This run uses the IHP SG13G2 PDK with a modified .lib file. The gates' delay, capacitance and power values were changed, so the results differ from those of the original IHP SG13G2. The other PDK files (.lef, .gds, wire RC) are unchanged.

===== src/rtl/cpu_pkg.sv =====
// Shared definitions for the ALU op sequencer: FSM states, instruction layout
// and ALU opcodes so issuers can encode instructions symbolically.
package cpu_pkg;

  typedef enum logic [1:0] {
    IDLE = 2'd0,
    EXEC = 2'd1,
    WB   = 2'd2,
    RESP = 2'd3
  } state_t;

  localparam int INSTR_W   = 17;
  localparam int NO_WB_BIT = 16;
  localparam int OP_MSB    = 15;
  localparam int OP_LSB    = 12;
  localparam int RD_MSB    = 11;
  localparam int RD_LSB    = 8;
  localparam int RS1_MSB   = 7;
  localparam int RS1_LSB   = 4;
  localparam int RS2_MSB   = 3;
  localparam int RS2_LSB   = 0;

  localparam logic [3:0] ALU_ADD = 4'd0;
  localparam logic [3:0] ALU_SUB = 4'd1;
  localparam logic [3:0] ALU_AND = 4'd2;
  localparam logic [3:0] ALU_OR  = 4'd3;
  localparam logic [3:0] ALU_XOR = 4'd4;
  localparam logic [3:0] ALU_SLT = 4'd5;

  function automatic logic [INSTR_W-1:0] enc_instr(input logic [3:0] op,
                                                   input logic [3:0] rd,
                                                   input logic [3:0] rs1,
                                                   input logic [3:0] rs2,
                                                   input logic       no_wb);
    return {no_wb, op, rd, rs1, rs2};
  endfunction

endpackage


===== src/rtl/alu_op_sequencer.sv =====
// Multi-cycle sequencer: accepts one ALU instruction, drives the register-file/ALU
// datapath, optionally writes back, then hands the result to the issuer.
//
// state | meaning
// IDLE  | ready for an instruction
// EXEC  | read ports and ALU control driven, result captured at end of cycle
// WB    | one-cycle register write-back of the captured result
// RESP  | result offered to the issuer until out_ready
module alu_op_sequencer
  import cpu_pkg::*;
#(
  parameter int DATA_W = 32,
  parameter int REG_AW = 4,
  parameter int OP_W   = 4,
  parameter int CNT_W  = 16
) (
  input  logic                      clk,
  input  logic                      reset,
  input  logic                      in_valid,
  output logic                      in_ready,
  input  logic [OP_W+3*REG_AW:0]    in_instr,
  output logic [OP_W-1:0]           alu_control,
  output logic [REG_AW-1:0]         read_reg1,
  output logic [REG_AW-1:0]         read_reg2,
  output logic [REG_AW-1:0]         write_reg,
  output logic [DATA_W-1:0]         write_data,
  output logic                      write_enable,
  input  logic [DATA_W-1:0]         alu_result,
  input  logic                      alu_zero,
  output logic                      out_valid,
  input  logic                      out_ready,
  output logic [DATA_W-1:0]         out_result,
  output logic                      out_zero,
  output logic [CNT_W-1:0]          retired
);

  localparam int NB = OP_W + 3*REG_AW;

  state_t              state_q, state_d;
  logic                no_wb_q;
  logic [OP_W-1:0]     op_q;
  logic [REG_AW-1:0]   rd_q, rs1_q, rs2_q;
  logic [DATA_W-1:0]   result_q;
  logic                zero_q;
  logic [CNT_W-1:0]    retired_q;
  logic                accept, resp_done;

  assign accept    = in_valid && in_ready;
  assign resp_done = out_valid && out_ready;

  always_ff @(posedge clk) begin
    if (reset) state_q <= IDLE;
    else       state_q <= state_d;
  end

  always_comb begin
    state_d = state_q;
    case (state_q)
      IDLE: if (accept) state_d = EXEC;
      EXEC: state_d = no_wb_q ? RESP : WB;
      WB:   state_d = RESP;
      RESP: if (out_ready) state_d = IDLE;
      default: state_d = IDLE;
    endcase
  end

  always_ff @(posedge clk) begin
    if (reset) begin
      no_wb_q   <= 1'b0;
      op_q      <= '0;
      rd_q      <= '0;
      rs1_q     <= '0;
      rs2_q     <= '0;
      result_q  <= '0;
      zero_q    <= 1'b0;
      retired_q <= '0;
    end else begin
      if (accept) begin
        no_wb_q <= in_instr[NB];
        op_q    <= in_instr[NB-1:3*REG_AW];
        rd_q    <= in_instr[3*REG_AW-1:2*REG_AW];
        rs1_q   <= in_instr[2*REG_AW-1:REG_AW];
        rs2_q   <= in_instr[REG_AW-1:0];
      end
      if (state_q == EXEC) begin
        result_q <= alu_result;
        zero_q   <= alu_zero;
      end
      if (resp_done) retired_q <= retired_q + CNT_W'(1);
    end
  end

  // Gating with reset keeps the register file from committing a write-back
  // on the very edge where reset aborts the operation.
  assign write_enable = (state_q == WB) && !reset;
  assign in_ready     = (state_q == IDLE) && !reset;
  assign out_valid    = (state_q == RESP);

  assign alu_control = op_q;
  assign read_reg1   = rs1_q;
  assign read_reg2   = rs2_q;
  assign write_reg   = rd_q;
  assign write_data  = result_q;
  assign out_result  = result_q;
  assign out_zero    = zero_q;
  assign retired     = retired_q;

endmodule


===== config.mk =====
export PLATFORM = ihp-sg13g2
export DESIGN_NAME = alu_op_sequencer
export DESIGN_NICKNAME = d
export VERILOG_FILES = /design/src/rtl/cpu_pkg.sv /design/src/rtl/alu_op_sequencer.sv
export SDC_FILE = /design/constraint.sdc
export NUM_CORES = 1
export LEC_CHECK = 0
export BUFFER_PORTS_ARGS = -buffer_cell sg13g2_buf_2
export CAP_MARGIN = 20
export CELL_PAD_IN_SITES_DETAIL_PLACEMENT = 0
export CELL_PAD_IN_SITES_GLOBAL_PLACEMENT = 2
export CORE_MARGIN = 20
export CORE_UTILIZATION = 32
export DETAILED_ROUTE_END_ITERATION = 8
export LIB_FILES = /design/modified/sg13g2_stdcell_typ_1p20V_25C.lib
export PLACE_DENSITY_LB_ADDON = 0.1
export SYNTH_ARGS = -nofsm -noshare
export SYNTH_HDL_FRONTEND = slang
export SYNTH_SLANG_ARGS = --single-unit

===== constraint.sdc =====
create_clock -name clk -period 3.7 [get_ports clk]
set_clock_uncertainty 0.15 [all_clocks]
set_input_delay 0.925 -clock clk [delete_from_list [all_inputs] [get_ports clk]]
set_output_delay 0.925 -clock clk [all_outputs]
set_load 0.02 [all_outputs]

===== ihp-sg13g2_excerpts/config.mk =====
# Excerpt of ihp-sg13g2/config.mk
# The design's config.mk overrides what is set with ?=.
export DONT_USE_CELLS += \
sg13g2_lgcp_1 \
sg13g2_sighold \
sg13g2_slgcp_1 \
sg13g2_dfrbp_2
export IO_PLACER_V ?= Metal2
export IO_PLACER_H ?= Metal3
export MIN_ROUTING_LAYER    ?= Metal2
export MAX_ROUTING_LAYER    ?= Metal5

===== ihp-sg13g2_excerpts/tech.lef =====
# Excerpt of ihp-sg13g2/lef/sg13g2_tech.lef
LAYER Metal1
  TYPE ROUTING ;
  DIRECTION HORIZONTAL ;
  PITCH 0.42 ;
  WIDTH 0.16 ;
END Metal1
LAYER Metal2
  TYPE ROUTING ;
  DIRECTION VERTICAL ;
  PITCH 0.48 ;
  WIDTH 0.20 ;
END Metal2
LAYER Metal3
  TYPE ROUTING ;
  DIRECTION HORIZONTAL ;
  PITCH 0.42 ;
  WIDTH 0.20 ;
END Metal3
LAYER Metal4
  TYPE ROUTING ;
  DIRECTION VERTICAL ;
  PITCH 0.48 ;
  WIDTH 0.20 ;
END Metal4
LAYER Metal5
  TYPE ROUTING ;
  DIRECTION HORIZONTAL ;
  PITCH 0.42 ;
  WIDTH 0.20 ;
END Metal5
# Excerpt of ihp-sg13g2/lef/sg13g2_stdcell.lef
SITE CoreSite
  CLASS CORE ;
  SIZE 0.48 BY 3.78 ;
END CoreSite

===== ihp-sg13g2_excerpts/setRC.tcl =====
# Excerpt of ihp-sg13g2/setRC.tcl
# kohm/um and pF/um, for estimates until the routed wires are extracted.
set_layer_rc -layer Metal2 -resistance 2.53519E-03 -capacitance 1.69121E-04
set_layer_rc -layer Metal3 -resistance 1.54329E-03 -capacitance 1.82832E-04
set_layer_rc -layer Metal4 -resistance 6.31424E-04 -capacitance 1.66454E-04
set_layer_rc -layer Metal5 -resistance 6.84051E-04 -capacitance 8.57431E-05
set_wire_rc -signal -resistance 2.07259E-03 -capacitance 1.73072E-04
set_wire_rc -clock -resistance 2.48603E-03 -capacitance 1.44812E-04

===== ihp-sg13g2_excerpts/modified/cells.lib =====
/* modified .lib (not the original values) */
/* Excerpt of the modified library that the flow read. It holds, for a selection of cell families,
   the type with the most instances after synthesis of run 1. Some cells of the worst setup path
   after layout of run 1 are included. Delay tables are given for some arcs of that path, cut to the
   rows and columns near its slews and loads. The other tables are samples, cut to their first index
   points. Everything else is left out. */
/* /design/modified/sg13g2_stdcell_typ_1p20V_25C.lib (modified) */
library (sg13g2_stdcell_typ_1p20V_25C) {
  delay_model : table_lookup;
  capacitive_load_unit (1,pf);
  leakage_power_unit : "1pW";
  time_unit : "1ns";
  voltage_unit : "1V";
  nom_voltage : 1.2;
  power_lut_template (POWER_7x7ds1) {
    variable_1 : input_transition_time;
    variable_2 : total_output_net_capacitance;
  }
  lu_table_template (TIMING_DELAY_7x7ds1) {
    variable_1 : input_net_transition;
    variable_2 : total_output_net_capacitance;
  }
  power_lut_template (passive_POWER_7x1ds1) {
    variable_1 : input_transition_time;
  }
  cell (sg13g2_a21oi_1) {
    area : 9.072;
    cell_leakage_power : 146.531;
    pin (Y) {
      direction : "output";
      function : "!((A1*A2)+B1)";
      max_capacitance : 0.3;
      timing () {
        related_pin : "A1";
        timing_sense : negative_unate;
        timing_type : combinational;
        cell_rise (TIMING_DELAY_7x7ds1) {
          index_1 ("0.0186, 0.0966");
          index_2 ("0.001, 0.0234, 0.039");
          values ( \
            "0.0525394, 0.200147, 0.300984", \
            "0.0813655, 0.236501, 0.337813" \
          );
        }
      }
    }
    pin (A1) {
      direction : "input";
      capacitance : 0.00310434;
    }
    pin (A2) {
      direction : "input";
      capacitance : 0.00314097;
    }
    pin (B1) {
      direction : "input";
      capacitance : 0.00296464;
    }
  }
  cell (sg13g2_and3_1) {
    area : 12.7008;
    cell_leakage_power : 253.725;
    pin (X) {
      direction : "output";
      function : "(A*B*C)";
      max_capacitance : 0.3;
      timing () {
        related_pin : "A";
        timing_sense : positive_unate;
        timing_type : combinational;
        cell_rise (TIMING_DELAY_7x7ds1) {
          index_1 ("0.0186, 0.0966");
          index_2 ("0.001, 0.0234");
          values ( \
            "0.125861, 0.231711", \
            "0.17038, 0.276945" \
          );
        }
      }
    }
    pin (A) {
      direction : "input";
      capacitance : 0.00187643;
    }
    pin (B) {
      direction : "input";
      capacitance : 0.00186066;
    }
    pin (C) {
      direction : "input";
      capacitance : 0.00186664;
    }
  }
  cell (sg13g2_buf_1) {
    area : 7.2576;
    cell_leakage_power : 206.293;
    pin (X) {
      direction : "output";
      function : "A";
      max_capacitance : 0.3;
      timing () {
        related_pin : "A";
        timing_sense : positive_unate;
        timing_type : combinational;
        cell_fall (TIMING_DELAY_7x7ds1) {
          index_1 ("0.0966, 0.174");
          index_2 ("0.001, 0.0234");
          values ( \
            "0.128222, 0.213204", \
            "0.158132, 0.245196" \
          );
        }
      }
    }
    pin (A) {
      direction : "input";
      capacitance : 0.00169754;
    }
  }
  cell (sg13g2_buf_2) {
    area : 9.072;
    pin (X) {
      direction : "output";
      function : "A";
      max_capacitance : 0.6;
      timing () {
        related_pin : "A";
        timing_sense : positive_unate;
        timing_type : combinational;
        cell_rise (TIMING_DELAY_7x7ds1) {
          index_1 ("0.174, 0.3294");
          index_2 ("0.001, 0.0468");
          values ( \
            "0.1766, 0.285643", \
            "0.229188, 0.344576" \
          );
        }
      }
    }
    pin (A) {
      direction : "input";
      capacitance : 0.00196444;
    }
  }
  cell (sg13g2_dfrbpq_1) {
    area : 48.9888;
    cell_leakage_power : 781.089;
    pin (Q) {
      direction : "output";
      function : "IQ";
      max_capacitance : 0.3;
      timing () {
        related_pin : "CLK";
        timing_sense : non_unate;
        timing_type : rising_edge;
        cell_fall (TIMING_DELAY_7x7ds1) {
          index_1 ("0.0186, 0.0966");
          index_2 ("0.001, 0.0234");
          values ( \
            "0.291599, 0.395233", \
            "0.36268, 0.466552" \
          );
        }
      }
    }
    pin (CLK) {
      direction : "input";
      capacitance : 0.00199417;
      internal_power () {
        rise_power (passive_POWER_7x1ds1) {
          index_1 ("0.0186, 0.0966, 0.174");
          values ( \
            "0.0203261, 0.0196153, 0.0196639" \
          );
        }
      }
    }
    pin (D) {
      direction : "input";
      capacitance : 0.00102213;
    }
    pin (RESET_B) {
      direction : "input";
      capacitance : 0.0036624;
    }
    ff (IQ,IQN) {
      clear : "RESET_B'";
      clocked_on : "CLK";
      next_state : "D";
    }
  }
  cell (sg13g2_inv_1) {
    area : 5.4432;
    cell_leakage_power : 139.237;
    pin (Y) {
      direction : "output";
      function : "!(A)";
      max_capacitance : 0.3;
      timing () {
        related_pin : "A";
        timing_sense : negative_unate;
        timing_type : combinational;
        cell_rise (TIMING_DELAY_7x7ds1) {
          index_1 ("0.0186, 0.0966");
          index_2 ("0.001, 0.0234");
          values ( \
            "0.0273511, 0.112913", \
            "0.0529784, 0.169414" \
          );
        }
      }
    }
    pin (A) {
      direction : "input";
      capacitance : 0.00272408;
    }
  }
  cell (sg13g2_mux2_1) {
    area : 18.144;
    cell_leakage_power : 335.021;
    pin (X) {
      direction : "output";
      function : "(!S*A0)+(S*A1)";
      max_capacitance : 0.3;
      timing () {
        related_pin : "A0";
        timing_sense : positive_unate;
        timing_type : combinational;
        cell_rise (TIMING_DELAY_7x7ds1) {
          index_1 ("0.0186, 0.0966, 0.174");
          index_2 ("0.001, 0.0234, 0.039");
          values ( \
            "0.0824283, 0.156109, 0.202423", \
            "0.119481, 0.193509, 0.239924", \
            "0.144695, 0.219655, 0.266219" \
          );
        }
      }
      internal_power () {
        related_pin : "S";
        rise_power (POWER_7x7ds1) {
          index_1 ("0.0186, 0.0966");
          index_2 ("0.001, 0.0234");
          values ( \
            "0.00925831, 0.00964652", \
            "0.00916514, 0.00953366" \
          );
        }
      }
    }
    pin (A0) {
      direction : "input";
      capacitance : 0.00211322;
    }
    pin (A1) {
      direction : "input";
      capacitance : 0.0021923;
    }
    pin (S) {
      direction : "input";
      capacitance : 0.00383824;
    }
  }
  cell (sg13g2_nand2_1) {
    area : 7.2576;
    cell_leakage_power : 191.74;
    pin (Y) {
      direction : "output";
      function : "!(A*B)";
      max_capacitance : 0.3;
      timing () {
        related_pin : "A";
        timing_sense : negative_unate;
        timing_type : combinational;
        cell_rise (TIMING_DELAY_7x7ds1) {
          index_1 ("0.0186, 0.0966, 0.174");
          index_2 ("0.001, 0.0234, 0.039");
          values ( \
            "0.0452088, 0.172852, 0.258891", \
            "0.0869741, 0.257731, 0.346839", \
            "0.107817, 0.324983, 0.424734" \
          );
        }
      }
      internal_power () {
        related_pin : "B";
        rise_power (POWER_7x7ds1) {
          index_1 ("0.0186, 0.0966, 0.174");
          index_2 ("0.001, 0.0234");
          values ( \
            "0.0030115, 0.00323927", \
            "0.00277598, 0.00302911", \
            "0.00295559, 0.00293391" \
          );
        }
      }
    }
    pin (A) {
      direction : "input";
      capacitance : 0.00279935;
    }
    pin (B) {
      direction : "input";
      capacitance : 0.00288878;
    }
  }
  cell (sg13g2_nor2b_1) {
    area : 9.072;
    cell_leakage_power : 151.099;
    pin (Y) {
      direction : "output";
      function : "!(A+!B_N)";
      max_capacitance : 0.3;
    }
    pin (A) {
      direction : "input";
      capacitance : 0.0020172;
    }
    pin (B_N) {
      direction : "input";
      capacitance : 0.00156349;
    }
  }
  cell (sg13g2_nor3_1) {
    area : 9.072;
    pin (Y) {
      direction : "output";
      function : "!(A+B+C)";
      max_capacitance : 0.3;
      timing () {
        related_pin : "B";
        timing_sense : negative_unate;
        timing_type : combinational;
        cell_rise (TIMING_DELAY_7x7ds1) {
          index_1 ("0.0186, 0.0966, 0.174, 0.3294");
          index_2 ("0.001, 0.0234");
          values ( \
            "0.0984337, 0.372828", \
            "0.133146, 0.412474", \
            "0.155144, 0.448684", \
            "0.184149, 0.517812" \
          );
        }
      }
    }
    pin (A) {
      direction : "input";
      capacitance : 0.00207758;
    }
    pin (B) {
      direction : "input";
      capacitance : 0.00208536;
    }
    pin (C) {
      direction : "input";
      capacitance : 0.00200014;
    }
  }
  cell (sg13g2_o21ai_1) {
    area : 9.072;
    cell_leakage_power : 155.767;
    pin (Y) {
      direction : "output";
      function : "!((A1+A2)*B1)";
      max_capacitance : 0.3;
      timing () {
        related_pin : "A1";
        timing_sense : negative_unate;
        timing_type : combinational;
        cell_rise (TIMING_DELAY_7x7ds1) {
          index_1 ("0.0186, 0.0966");
          index_2 ("0.001, 0.0234, 0.039");
          values ( \
            "0.0735256, 0.24599, 0.364082", \
            "0.104883, 0.281635, 0.400039" \
          );
        }
      }
    }
    pin (A1) {
      direction : "input";
      capacitance : 0.00340527;
    }
    pin (A2) {
      direction : "input";
      capacitance : 0.00337401;
    }
    pin (B1) {
      direction : "input";
      capacitance : 0.00324173;
    }
  }
  cell (sg13g2_tiehi) {
    area : 7.2576;
    cell_leakage_power : 106.261;
    pin (L_HI) {
      direction : "output";
      function : "1";
    }
  }
  cell (sg13g2_xnor2_1) {
    area : 14.5152;
    cell_leakage_power : 227.877;
    pin (Y) {
      direction : "output";
      function : "!(A^B)";
      max_capacitance : 0.3;
      timing () {
        related_pin : "A";
        timing_sense : non_unate;
        timing_type : combinational;
        cell_rise (TIMING_DELAY_7x7ds1) {
          index_1 ("0.0186, 0.0966, 0.174");
          index_2 ("0.001, 0.0234, 0.039");
          values ( \
            "0.0620116, 0.212513, 0.315036", \
            "0.0934091, 0.249185, 0.352122", \
            "0.112914, 0.280858, 0.384685" \
          );
        }
      }
    }
    pin (A) {
      direction : "input";
      capacitance : 0.00528448;
    }
    pin (B) {
      direction : "input";
      capacitance : 0.00478301;
    }
  }
}

Results with the modified .lib:
### Cells and area after synthesis of run 1, for the excerpt's cell types

Instances and area
* nand2_1: number 70, area of all instances 508.0 um^2
* dfrbpq_1: number 68, area of all instances 3331.2 um^2
* buf_1: number 47, area of all instances 341.1 um^2
* a21oi_1: number 33, area of all instances 299.4 um^2
* nor2b_1: number 20, area of all instances 181.4 um^2
* mux2_1: number 19, area of all instances 344.7 um^2
* xnor2_1: number 11, area of all instances 159.7 um^2
* nor3_1: number 5, area of all instances 45.4 um^2
* inv_1: number 3, area of all instances 16.3 um^2
* and3_1: number 1, area of all instances 12.7 um^2
* buf_2: number 1, area of all instances 9.1 um^2
* o21ai_1: number 1, area of all instances 9.1 um^2
* tiehi: number 1, area of all instances 7.3 um^2
* other types (12): number 47, area of all instances 473.6 um^2
* total: number 327, area of all instances 5738.9 um^2

### Slew, load and delay along the final worst setup path of run 1

Extracted parasitics: loads include the wires, and delays are computed at the effective capacitance, not at the whole load.

* path kind: flip-flop to output port
* launch clock arrival: 0.4609 ns

Arc by arc
* dfrbpq_1: arc CLK -> Q, edges rise -> fall, input wire delay 0.0000 ns, input transition 0.0484 ns, load capacitance 0.0178 pF, arc delay 0.3961 ns, arrival at the output 0.8570 ns
* buf_1: arc A -> X, edges fall -> fall, input wire delay 0.0002 ns, input transition 0.1177 ns, load capacitance 0.0201 pF, arc delay 0.2092 ns, arrival at the output 1.0665 ns
* nor3_1: arc B -> Y, edges fall -> rise, input wire delay 0.0002 ns, input transition 0.1076 ns, load capacitance 0.0108 pF, arc delay 0.2593 ns, arrival at the output 1.3260 ns
* buf_2: arc A -> X, edges rise -> rise, input wire delay 0.0001 ns, input transition 0.2456 ns, load capacitance 0.0238 pF, arc delay 0.2563 ns, arrival at the output 1.5824 ns

* data arrival time: 1.5827 ns
* required time: 2.6250 ns
* slack: 1.0423 ns

Results with the modified .lib:
==> results of run 1 <==
-- power by group --
part	switching [W]	total, W	internal (W)
Combinational	0.000119	0.000218	0.0000989
Sequential	0.0000180	0.00195	0.00193
Clock	0.000175	0.000568	0.000393
Total	0.000311	0.00274	0.00243
-- final timing paths --
check        slack (ns)  cells past startpoint          start       endpoint
max                1.04                      3     state_q[0]       in_ready
min                0.44                      2  out_result[3]  out_result[3]
max reg2reg        1.24                      6     state_q[0]       out_zero
min reg2reg        0.44                      2  out_result[3]  out_result[3]
-- critical path, delay by kind of cell, from the launching register on --
| kind | cells | cell delay (ns) |
|---|---|---|
| buffers and inverters | 2 | 0.47 |
| flip-flops | 1 | 0.40 |
| AND/OR/NAND/NOR | 1 | 0.26 |
-- synth_stat cells --
cell type	instances	area (um2)
a21oi_1	33	299
a221oi_1	1	14.5
and2_1	1	9.07
and3_1	1	12.7
buf_1	47	341
buf_2	1	9.07
buf_4	2	29.0
buf_8	1	23.6
dfrbpq_1	68	3330
inv_1	3	16.3
mux2_1	19	345
nand2_1	70	508
nand2_2	1	10.9
nand2b_1	1	9.07
nand3_1	6	54.4
nand4_1	6	65.3
nor2_1	19	138
nor2b_1	20	181
nor3_1	5	45.4
nor4_1	5	54.4
nor4_2	1	21.8
o21ai_1	1	9.07
tiehi	1	7.26
xnor2_1	11	160
xor2_1	3	43.5
-- metal layers --
metal   vias to the layer above  GRT usage [%]  routed length, um
Metal5                        -              0                  0
Metal4                        0              0                  0
Metal3                        0           11.0               6720
Metal2                     1144           14.3               7020
Metal1                     1464              -                  -
-- cell families after synthesis --
group | after synthesis | share of synthesized area, %
DFF | 68 | 58.0
other | 1 | 0.126
AOI/OAI and AO/OA | 35 | 5.63
xor gates and xnor gates | 14 | 3.54
buffers and inverters | 54 | 7.30
muxes | 19 | 6.01
and+or+nand+nor | 136 | 19.3
-- stage by stage --
step / total power, W / utilization [%] / setup slack (ns) / instances
floorplan: 0.00211 / - / 1.03 / 394
global placement: 0.00220 / 43.0 / 1.00 / 518
detailed placement: 0.00220 / 43.0 / 0.942 / 518
CTS: 0.00276 / 45.9 / 1.01 / 547
global route: 0.00281 / 45.9 / 0.885 / 547
finish: 0.00274 / 45.9 / 1.04 / 547
-- area by class of cell --
type / instances / area (um2) / share of cell area, %
sequential: 68 / 3330 / 42.3
multi-input combinational: 204 / 1980 / 25.2
timing repair buffer: 175 / 1550 / 19.7
clock buffer: 29 / 501 / 6.36
tie: 68 / 494 / 6.27
inverter: 3 / 16.3 / 0.207
==> out/results.txt, run 1 <==
status: complete, but fails checks
violated checks: fanout limit
Mapped Avg Cell Area: 17.6 um2
post-CTS resize count: 0
post-route cell area: 7870 um2
crit path cell chain: buf_1 -> nor3_1 -> buf_2
Final Slew Violations: 0
share of cells above drive strength 1: 33.6%
Clock Latency Late Sink: 0.46 ns
placed instance area: 7370 um2
Final Hold Fails: 0
startpoint types: flop
# Post-CTS Setup Buffers: 0
Routed WL: 13,700 um
# port buffers: 153
Netlist Area Pre-Place: 5740 um2
gpl congestion: 0.592
max cap viols: 0
Largest stage delay, worst path: 0.40 ns
RSZ-0062 raised after global routing: no
TritonCTS Buffers: 17
sequential-to-total area share from yosys stat: 58.0%
die area: 30,200 um2
first-pass GRT wire length: 20,600 um
crit-path max FO: 6
Layout area overhead: 37.1%
Hold WS: 0.437 ns
Critical Path End Type: primary output
Final ANT Viol Nets: 0
Fmax achieved: 376 MHz
YS warnings: 1
max reg flops: 32
final setup fails: 0
post-route clock period utilization: 71.8%
setup TNS: 0 ns
commonest non-fill, non-tap cell in the layout: buf_2
crit path kind: reg -> out
initial DRC count: 65
Well Taps: 0
power per cell area: 348 nW/um2
Top-Level Pins: 154
diodes inserted: 0
chip width: 174 um
Final Critical Period: 2.66 ns
FP Rows: 34
clk sinks: 68
Worst VDD drop: 0.00585 V
largest net degree at the start of global routing: 17
post-route DRC violation count: 0
routed vias/inst: 4.77
HP Class: reg -> reg
drt pass-1 iters: 4
Critical Path RT: 2.62 ns
Filler cells: 1,066
worst slew pin tran: 0.592 ns
Cell variety after synth: 25
HPWL Detailed: 11,200 um
crit path max-delay cell type: dfrbpq_1
pins over their fanout limit: 1
Overflow after GRT: 0
leakage power: 1110 nW
Max clock buf depth: 2
initial core utilization: 33.5%
H-tree depth: 4
Die Ht: 174 um
Post-Synthesis Cells: 327
# nets final: 591
cts hold-fix bufs: 0
Yosys reg bits: 68
Core Footprint: 17,100 um2
initial antenna violation count: 0
total number of vias: 2,608
vias in the first global route: 2,898
root buffer cell: buf_4
most frequent cells in the layout: buf_2, nand2_1, dfrbpq_1, tiehi, a21oi_1
CTS tree: done
Avg WL per Cell: 25.1 um
Clock Pin Slew Worst Setup and Hold Paths: 0.05 ns
Worst slew margin: 76.4%
WP data arrival: 1.58 ns
GRT Total Usage: 6.22%
Note: power is estimated with default switching activity, not from simulation.
==> run 2: changes to the inputs <==
--- a/config.mk
+++ b/config.mk
@@ -5,12 +5,13 @@
 export SDC_FILE = /design/constraint.sdc
 export NUM_CORES = 1
 export LEC_CHECK = 0
+export ABC_AREA = 1
 export BUFFER_PORTS_ARGS = -buffer_cell sg13g2_buf_2
 export CAP_MARGIN = 20
 export CELL_PAD_IN_SITES_DETAIL_PLACEMENT = 0
 export CELL_PAD_IN_SITES_GLOBAL_PLACEMENT = 2
 export CORE_MARGIN = 20
-export CORE_UTILIZATION = 32
+export CORE_UTILIZATION = 26
 export DETAILED_ROUTE_END_ITERATION = 8
 export LIB_FILES = /design/modified/sg13g2_stdcell_typ_1p20V_25C.lib
 export PLACE_DENSITY_LB_ADDON = 0.1
==> constraint.sdc (replaced) <==
create_clock -name clk -period 2.2 [get_ports clk]
set_clock_uncertainty 0.15 [all_clocks]
set_input_delay 0.55 -clock clk [delete_from_list [all_inputs] [get_ports clk]]
set_output_delay 0.55 -clock clk [all_outputs]
set_load 0.02 [all_outputs]
Results with the modified .lib:
==> run 2 against run 1 <==
The run ends with fanout limit, setup timing unresolved. Utilization shrank 5.7 points. Synthesized cell count grew 14%. Largest cell class unchanged. Critical endpoint is now retired[15]. Power grew 110%. Final cell count grew 14%. Final area grew 8.3%. Setup slack lost 1.2 ns. Largest power group unchanged.
==> out/results.txt, run 2 <==
status: complete, but fails checks
violated checks: fanout limit, setup timing
setup TNS: -0.399 ns (-0.399 ns)
Place WS: -0.399 ns (-1.34 ns)
initial DRC count: 70 (+7.7%)
max cap viols: 0 (unchanged)
die area: 35,400 um2 (+17%)
WP data arrival: 2.34 ns (+0.76 ns)
ys flop type: dfrbpq_1
Critical Path End Type: flop
crit path kind: reg -> reg
initial antenna violation count: 0 (unchanged)
Layout area overhead: 49.4%
Final ANT Viol Nets: 0 (unchanged)
FF-to-FF path depth: 11 (+5)
Clock Pin Slew Worst Setup and Hold Paths: 0.04 ns (about the same)
share of total power in the clock network: 27.1% (+6.3 points)
Mapped Avg Cell Area: 15.3 um2 (-13%)
Post-Synthesis Cells: 373 (+14%)
Worst VDD drop: 0.0135 V (+130%)
net load switching power: 0.000835 W (+170%)
RSZ-0062 raised after global routing: yes
Max clock buf depth: 2 (unchanged)
most common cell in the synthesized netlist: nor2_1
Final Slew Violations: 0 (unchanged)
Final Critical Period: 2.31 ns
Yosys reg bits: 68 (unchanged)
Cell variety after synth: 16 (-36%)
Final WS setup: -0.114 ns (-1.16 ns)
drt pass-1 iters: 4 (unchanged)
initial core utilization: 26.9% (-6.6 points)
Avg WL per Cell: 22.6 um (-10%)
most frequent cells in the layout: buf_2, nor2_1, tiehi
gpl congestion: 0.575 (-2.8%)
Overflow after GRT: 0 (unchanged)
Critical Path RT: 2.22 ns (-0.40 ns)
Synth top area share: 58.4% (+0.31 points)
startpoint types: flop
Synth area leader: dfrbpq_1
Worst slew margin: 90.5% (+14 points)
first-pass GRT wire length: 21,300 um (+3.5%)
chip width: 188 um (+8.2%)
Clock Latency Late Sink: 0.41 ns (-0.05 ns)
sequential-to-total area share from yosys stat: 58.4% (+0.31 points)
largest net degree at the start of global routing: 17 (unchanged)
total power: 0.00585 W (+110%)
top post-synthesis cells by count: nor2_1, dfrbpq_1, nor3_1
CTS tree: done
reg2reg end: retired[15]
HP Class: in -> reg
Finished Core Util: 40.2% (-5.7 points)
Fmax achieved: 432 MHz
sequential power share: 60.5% (-11 points)
HPWL Detailed: 11,400 um (+2.2%)
non-filler cells, final: 626 (+14%)
Filler cells: 1,378 (+29%)
diodes inserted: 0 (unchanged)
Netlist Area Pre-Place: 5710 um2 (-0.54%)
wl on Metal2: 7630 um (+8.6%)
Reg-to-Reg Start: state_q[1]
CP endpoint: retired[15]
TritonCTS Buffers: 17 (unchanged)
routed vias/inst: 4.55 (-4.6%)
Well Taps: 0 (unchanged)
total number of vias: 2,847 (+9.2%)
vias in the first global route: 3,153 (+8.8%)
leakage power: 1520 nW (+36%)
clk sinks: 68 (unchanged)
Top-Level Pins: 154 (unchanged)
share of cells above drive strength 1: 33.4% (-0.25 points)
Critical path origin: state_q[1]
P_int: 0.00502 W (+110%)
final setup fails: 6 (+6)
switching portion of total power: 14.3% (+2.9 points)
post-route DRC violation count: 0 (unchanged)
# nets final: 670 (+13%)
Area contributors post-synth: dfrbpq_1, nor2_1, nor3_1, buf_1, inv_1
cts hold-fix bufs: 0 (unchanged)
Die Ht: 188 um (+8.2%)
post-route clock period utilization: 105%
H-tree depth: 4 (unchanged)
Routed WL: 14,100 um (+2.9%)
power per cell area: 686 nW/um2 (+97%)
YS warnings: 1 (unchanged)
root buffer cell: buf_8
FP Rows: 38 (+12%)
# port buffers: 153 (unchanged)
FF-to-FF setup slack: -0.11 ns (-1.35 ns)
Core Footprint: 21,200 um2 (+24%)
dpl cells: 592 (+14%)
GRT Total Usage: 5.47% (-0.75 points)
pins over their fanout limit: 1 (unchanged)
WL Metal4: 10 um (+10 um)
Final Hold Fails: 0 (unchanged)
crit-path max FO: 3 (-3)
max reg flops: 32 (unchanged)
Comb pwr share: 12.4% (+4.4 points)
commonest non-fill, non-tap cell in the layout: buf_2
Metal3 routed WL: 6500 um (-3.2%)
worst slew pin tran: 0.237 ns (-0.355 ns)
[run 2: what timing repair did]
action | CTS | global route
pin swaps | 3 | 4
endpoints found under the setup margin | 6 | 9
resized for setup | 2 | 5
setup buffers | 3 | 3
[run 2: power groups by stage]
stage	clock network (W)	logic, W	registers, W
4_1_cts	0.00163	0.000740	0.00355
5_1_grt	0.00168	0.000801	0.00356
3_3_place_gp	0	0.000740	0.00358
2_1_floorplan	0	0.000355	0.00367
3_5_place_dp	0	0.000737	0.00359
6_report	0.00158	0.000726	0.00354
[run 2: layer usage]
| layer | vias to the layer above | track usage, % | share of wire, % |
|---|---|---|---|
| Metal5 | - | 0 | 0 |
| Metal4 | 0 | 0 | 0.071 |
| Metal3 | 4 | 9.18 | 46 |
| Metal2 | 1214 | 13.1 | 54 |
| Metal1 | 1629 | - | - |
[run 2: how the worst min path moves through the flow]
stage / startpoint / endpoint / slack (ns) / depth (start not counted)
detailed placement: write_reg[1] / write_reg[1] / 0.37 / 2
global placement: alu_control[1] / alu_control[1] / 0.37 / 2
floorplan: no_wb_q / no_wb_q / 0.40 / 4
CTS: alu_result[3] / out_result[3] / 0.23 / 3
finish: in_instr[16] / no_wb_q / 0.25 / 3
global route: in_instr[16] / no_wb_q / 0.23 / 3
[run 2: layout make-up]
| class | count | area [um2] | area share, % |
|---|---|---|---|
| sequential | 68 | 3330 | 39.1 |
| multi-input combinational | 195 | 1710 | 20.1 |
| timing repair buffer | 207 | 1790 | 21.0 |
| tie | 68 | 494 | 5.79 |
| clock buffer | 29 | 858 | 10.1 |
| inverter | 59 | 341 | 4.00 |
[run 2: worst max-delay path, cell delays in order, from the launching register on]
cell and delay [ns]:
dfrbpq_1 0.36, inv_2 0.06, nor3_2 0.16, nand2_2 0.16
nor4_2 0.19, inv_2 0.08, nor4_2 0.19, inv_1 0.10
nor4_2 0.24, inv_2 0.10, nor4_1 0.19, nor3_2 0.09
[run 2: kinds of logic after synthesis]
group / share of synthesized area, %
flip-flops: 58.4
other: 0.127
buffers and inverters: 12.1
AO/OA/AOI/OAI: 5.75
AND/OR/NAND/NOR: 23.6
[run 2: stage by stage]
step	hold WS (ns)	area, um2
after CTS	0.228	8500
after global routing	0.225	8530
after floorplan	0.400	6220
final	0.254	8530
after detailed placement	0.369	7600
after global placement	0.367	7600
==> run 3: changes to the inputs <==
--- a/config.mk
+++ b/config.mk
@@ -11,7 +11,7 @@
 export CELL_PAD_IN_SITES_DETAIL_PLACEMENT = 0
 export CELL_PAD_IN_SITES_GLOBAL_PLACEMENT = 2
 export CORE_MARGIN = 20
-export CORE_UTILIZATION = 26
+export CORE_UTILIZATION = 29
 export DETAILED_ROUTE_END_ITERATION = 8
 export LIB_FILES = /design/modified/sg13g2_stdcell_typ_1p20V_25C.lib
 export PLACE_DENSITY_LB_ADDON = 0.1
==> constraint.sdc (replaced) <==
create_clock -name clk -period 2.3 [get_ports clk]
set_clock_uncertainty 0.15 [all_clocks]
set_input_delay 0.575 -clock clk [delete_from_list [all_inputs] [get_ports clk]]
set_output_delay 0.575 -clock clk [all_outputs]
set_load 0.02 [all_outputs]
Results with the modified .lib:
==> run 3 against run 2 <==
Global-route usage increased by 0.38 points. The flow still finishes with violations (fanout limit, setup timing). Sequential cell count is the same. Non-clock buffer count decreased by 5. Hold slack improved by 0.022 ns. Sequential share of layout area is 0.13 points higher. Die area decreased by 8.2%. Clock power decreased by 4%. Final cell count decreased by 0.80%. Critical endpoint is now retired[11]. Utilization up 4.6 points.
==> out/results.txt, run 3 (synthesis gave the netlist of run 2 again) <==
status: complete, but fails checks
violated checks: fanout limit, setup timing
Critical path origin: retired[0]
cts hold-fix bufs: 0 (unchanged)
Clock Latency Late Sink: 0.41 ns (about the same)
HPWL Detailed: 11,200 um (-2.2%)
placed instance area: 7540 um2 (-0.86%)
gpl congestion: 0.567 (-1.4%)
Hold Path Depth: 3 (unchanged)
leakage power: 1260 nW (-17%)
crit path max-delay cell type: dfrbpq_1
HP Class: in -> reg
initial antenna violation count: 0 (unchanged)
post-route DRC violation count: 0 (unchanged)
Critical Path End Type: flop
Final ANT Viol Nets: 0 (unchanged)
crit-path max FO: 3 (unchanged)
Critical Path RT: 2.30 ns (+0.08 ns)
TritonCTS Buffers: 17 (unchanged)
post-route clock period utilization: 102% (-3.6 points)
crit path kind: reg -> reg
power per cell area: 657 nW/um2 (-4.3%)
max reg flops: 32 (unchanged)
initial core utilization: 30.0% (+3.2 points)
Final WS setup: -0.0359 ns (+0.0777 ns)
Max clock buf depth: 2 (unchanged)
Routed WL: 14,000 um (-1.1%)
Overflow after GRT: 0 (unchanged)
CTS tree: done
Place WS: -0.295 ns (+0.105 ns)
Layout area overhead: 48.9%
Final Critical Period: 2.34 ns (+0.0223 ns)
FP Rows: 36 (-5.3%)
hold endpoint: no_wb_q
most frequent cells in the layout: buf_2, nor2_1, tiehi
GRT Total Usage: 5.86% (+0.38 points)
largest net degree at the start of global routing: 17 (unchanged)
diodes inserted: 0 (unchanged)
H-tree depth: 4 (unchanged)
drt pass-1 iters: 4 (unchanged)
startpoint types: flop
Top-Level Pins: 154 (unchanged)
Hold WS: 0.276 ns (+0.0220 ns)
crit path cell chain: inv_2 -> nor3_2 -> nand2_2 -> nor4_2 -> inv_2 -> nor4_2 -> nand2_2 -> buf_1 -> buf_2 -> nor2_2 -> nor2_2 -> nor3_2
wl on Metal2: 7670 um (+0.56%)
Worst VDD drop: 0.00463 V (-66%)
Reg-to-Reg Start: retired[0]
Die Ht: 180 um (-4.2%)
FF-to-FF setup slack: -0.04 ns (+0.08 ns)
hold wc startpoint: in_instr[16]
first-pass GRT wire length: 21,100 um (-0.74%)
Well Taps: 0 (unchanged)
pins over their fanout limit: 1 (unchanged)
clk sinks: 68 (unchanged)
final setup fails: 2 (-4)
die area: 32,500 um2 (-8.2%)
delay-heaviest family, CP: simple AND/OR/NAND/NOR gates
root buffer cell: buf_8
Avg WL per Cell: 22.5 um (-0.26%)
stages on the worst setup path: 12 (+1)
commonest non-fill, non-tap cell in the layout: buf_2
routed vias/inst: 4.60 (+1.1%)
worst slew pin tran: 0.255 ns (+0.0182 ns)
reg2reg end: retired[11]
non-filler cells, final: 621 (-0.80%)
total number of vias: 2,856 (+0.32%)
CP bufs+invs: 4 (unchanged)
Final Slew Violations: 0 (unchanged)
Largest stage delay, worst path: 0.36 ns (about the same)
FF-to-FF path depth: 12 (+1)
share of cells above drive strength 1: 34.0% (+0.59 points)
max cap viols: 0 (unchanged)
chip width: 180 um (-4.2%)
Final Hold Fails: 0 (unchanged)
WP data arrival: 2.34 ns (about the same)
WL Metal4: 41 um (+310%)
# nets final: 665 (-0.75%)
dpl cells: 584 (-1.4%)
Core Footprint: 19,000 um2 (-10%)
Fmax achieved: 428 MHz (-0.96%)
# port buffers: 153 (unchanged)
Clock Pin Slew Worst Setup and Hold Paths: 0.04 ns (about the same)
Worst slew margin: 89.8% (-0.73 points)
initial DRC count: 66 (-5.7%)
Metal3 routed WL: 6280 um (-3.4%)
post-route cell area: 8500 um2 (-0.32%)
vias in the first global route: 3,172 (+0.60%)
RSZ-0062 raised after global routing: yes
[run 3: cell types whose count changed in the layout (fill, tap and decap cells not counted)]
cell    change
buf_2       -2
buf_1       -3
nor3_2      +1
inv_1       -3
inv_2       +3
nor3_1      -1
[run 3: how the worst max path moves through the flow]
stage and to:
2_1_floorplan retired[15], 3_3_place_gp retired[15], 3_5_place_dp retired[15], 4_1_cts retired[15], 5_1_grt retired[11], 6_report retired[11]
[run 3: where the power goes]
group	internal, W	total (W)	switching [W]
combinational	0.000300	0.000686	0.000385
sequential	0.00333	0.00339	0.0000550
clock	0.00116	0.00151	0.000349
[run 3: layout make-up]
cell class	count	area, um2
Clock buffer	29	858
Fill cell	1199	10500
Inverter	59	347
Multi-Input combinational cell	195	1720
Sequential cell	68	3330
Tie cell	68	494
Timing Repair Buffer	202	1750
[run 3: layer usage]
layer | GRT usage [%] | share of wire (%) | up-vias
Metal2 | 14.3 | 55 | 1226
Metal1 | - | - | 1618
Metal3 | 9.66 | 45 | 12
Metal4 | 0 | 0.29 | 0
Metal5 | 0 | 0 | -
[run 3: through the flow]
| step | utilization [%] | TNS [ns] | power [W] |
|---|---|---|---|
| after CTS | 44.3 | -0.183 | 0.00563 |
| final | 44.7 | -0.0502 | 0.00558 |
| after global routing | 44.7 | -1.31 | 0.00576 |
| after global placement | 39.7 | -1.16 | 0.00412 |
| after detailed placement | 39.7 | -1.43 | 0.00413 |
| after floorplan | - | -0.224 | 0.00385 |
[run 3: tightest hold or removal path, cell delays in order]
cell and delay, ns:
buf_2 0.09, a21oi_1 0.07, inv_1 0.04
[run 3: what timing repair did]
item,CTS,global route
resized for setup,3,10
setup buffers,2,6
endpoints found under the setup margin,5,13
pin swaps,1,2
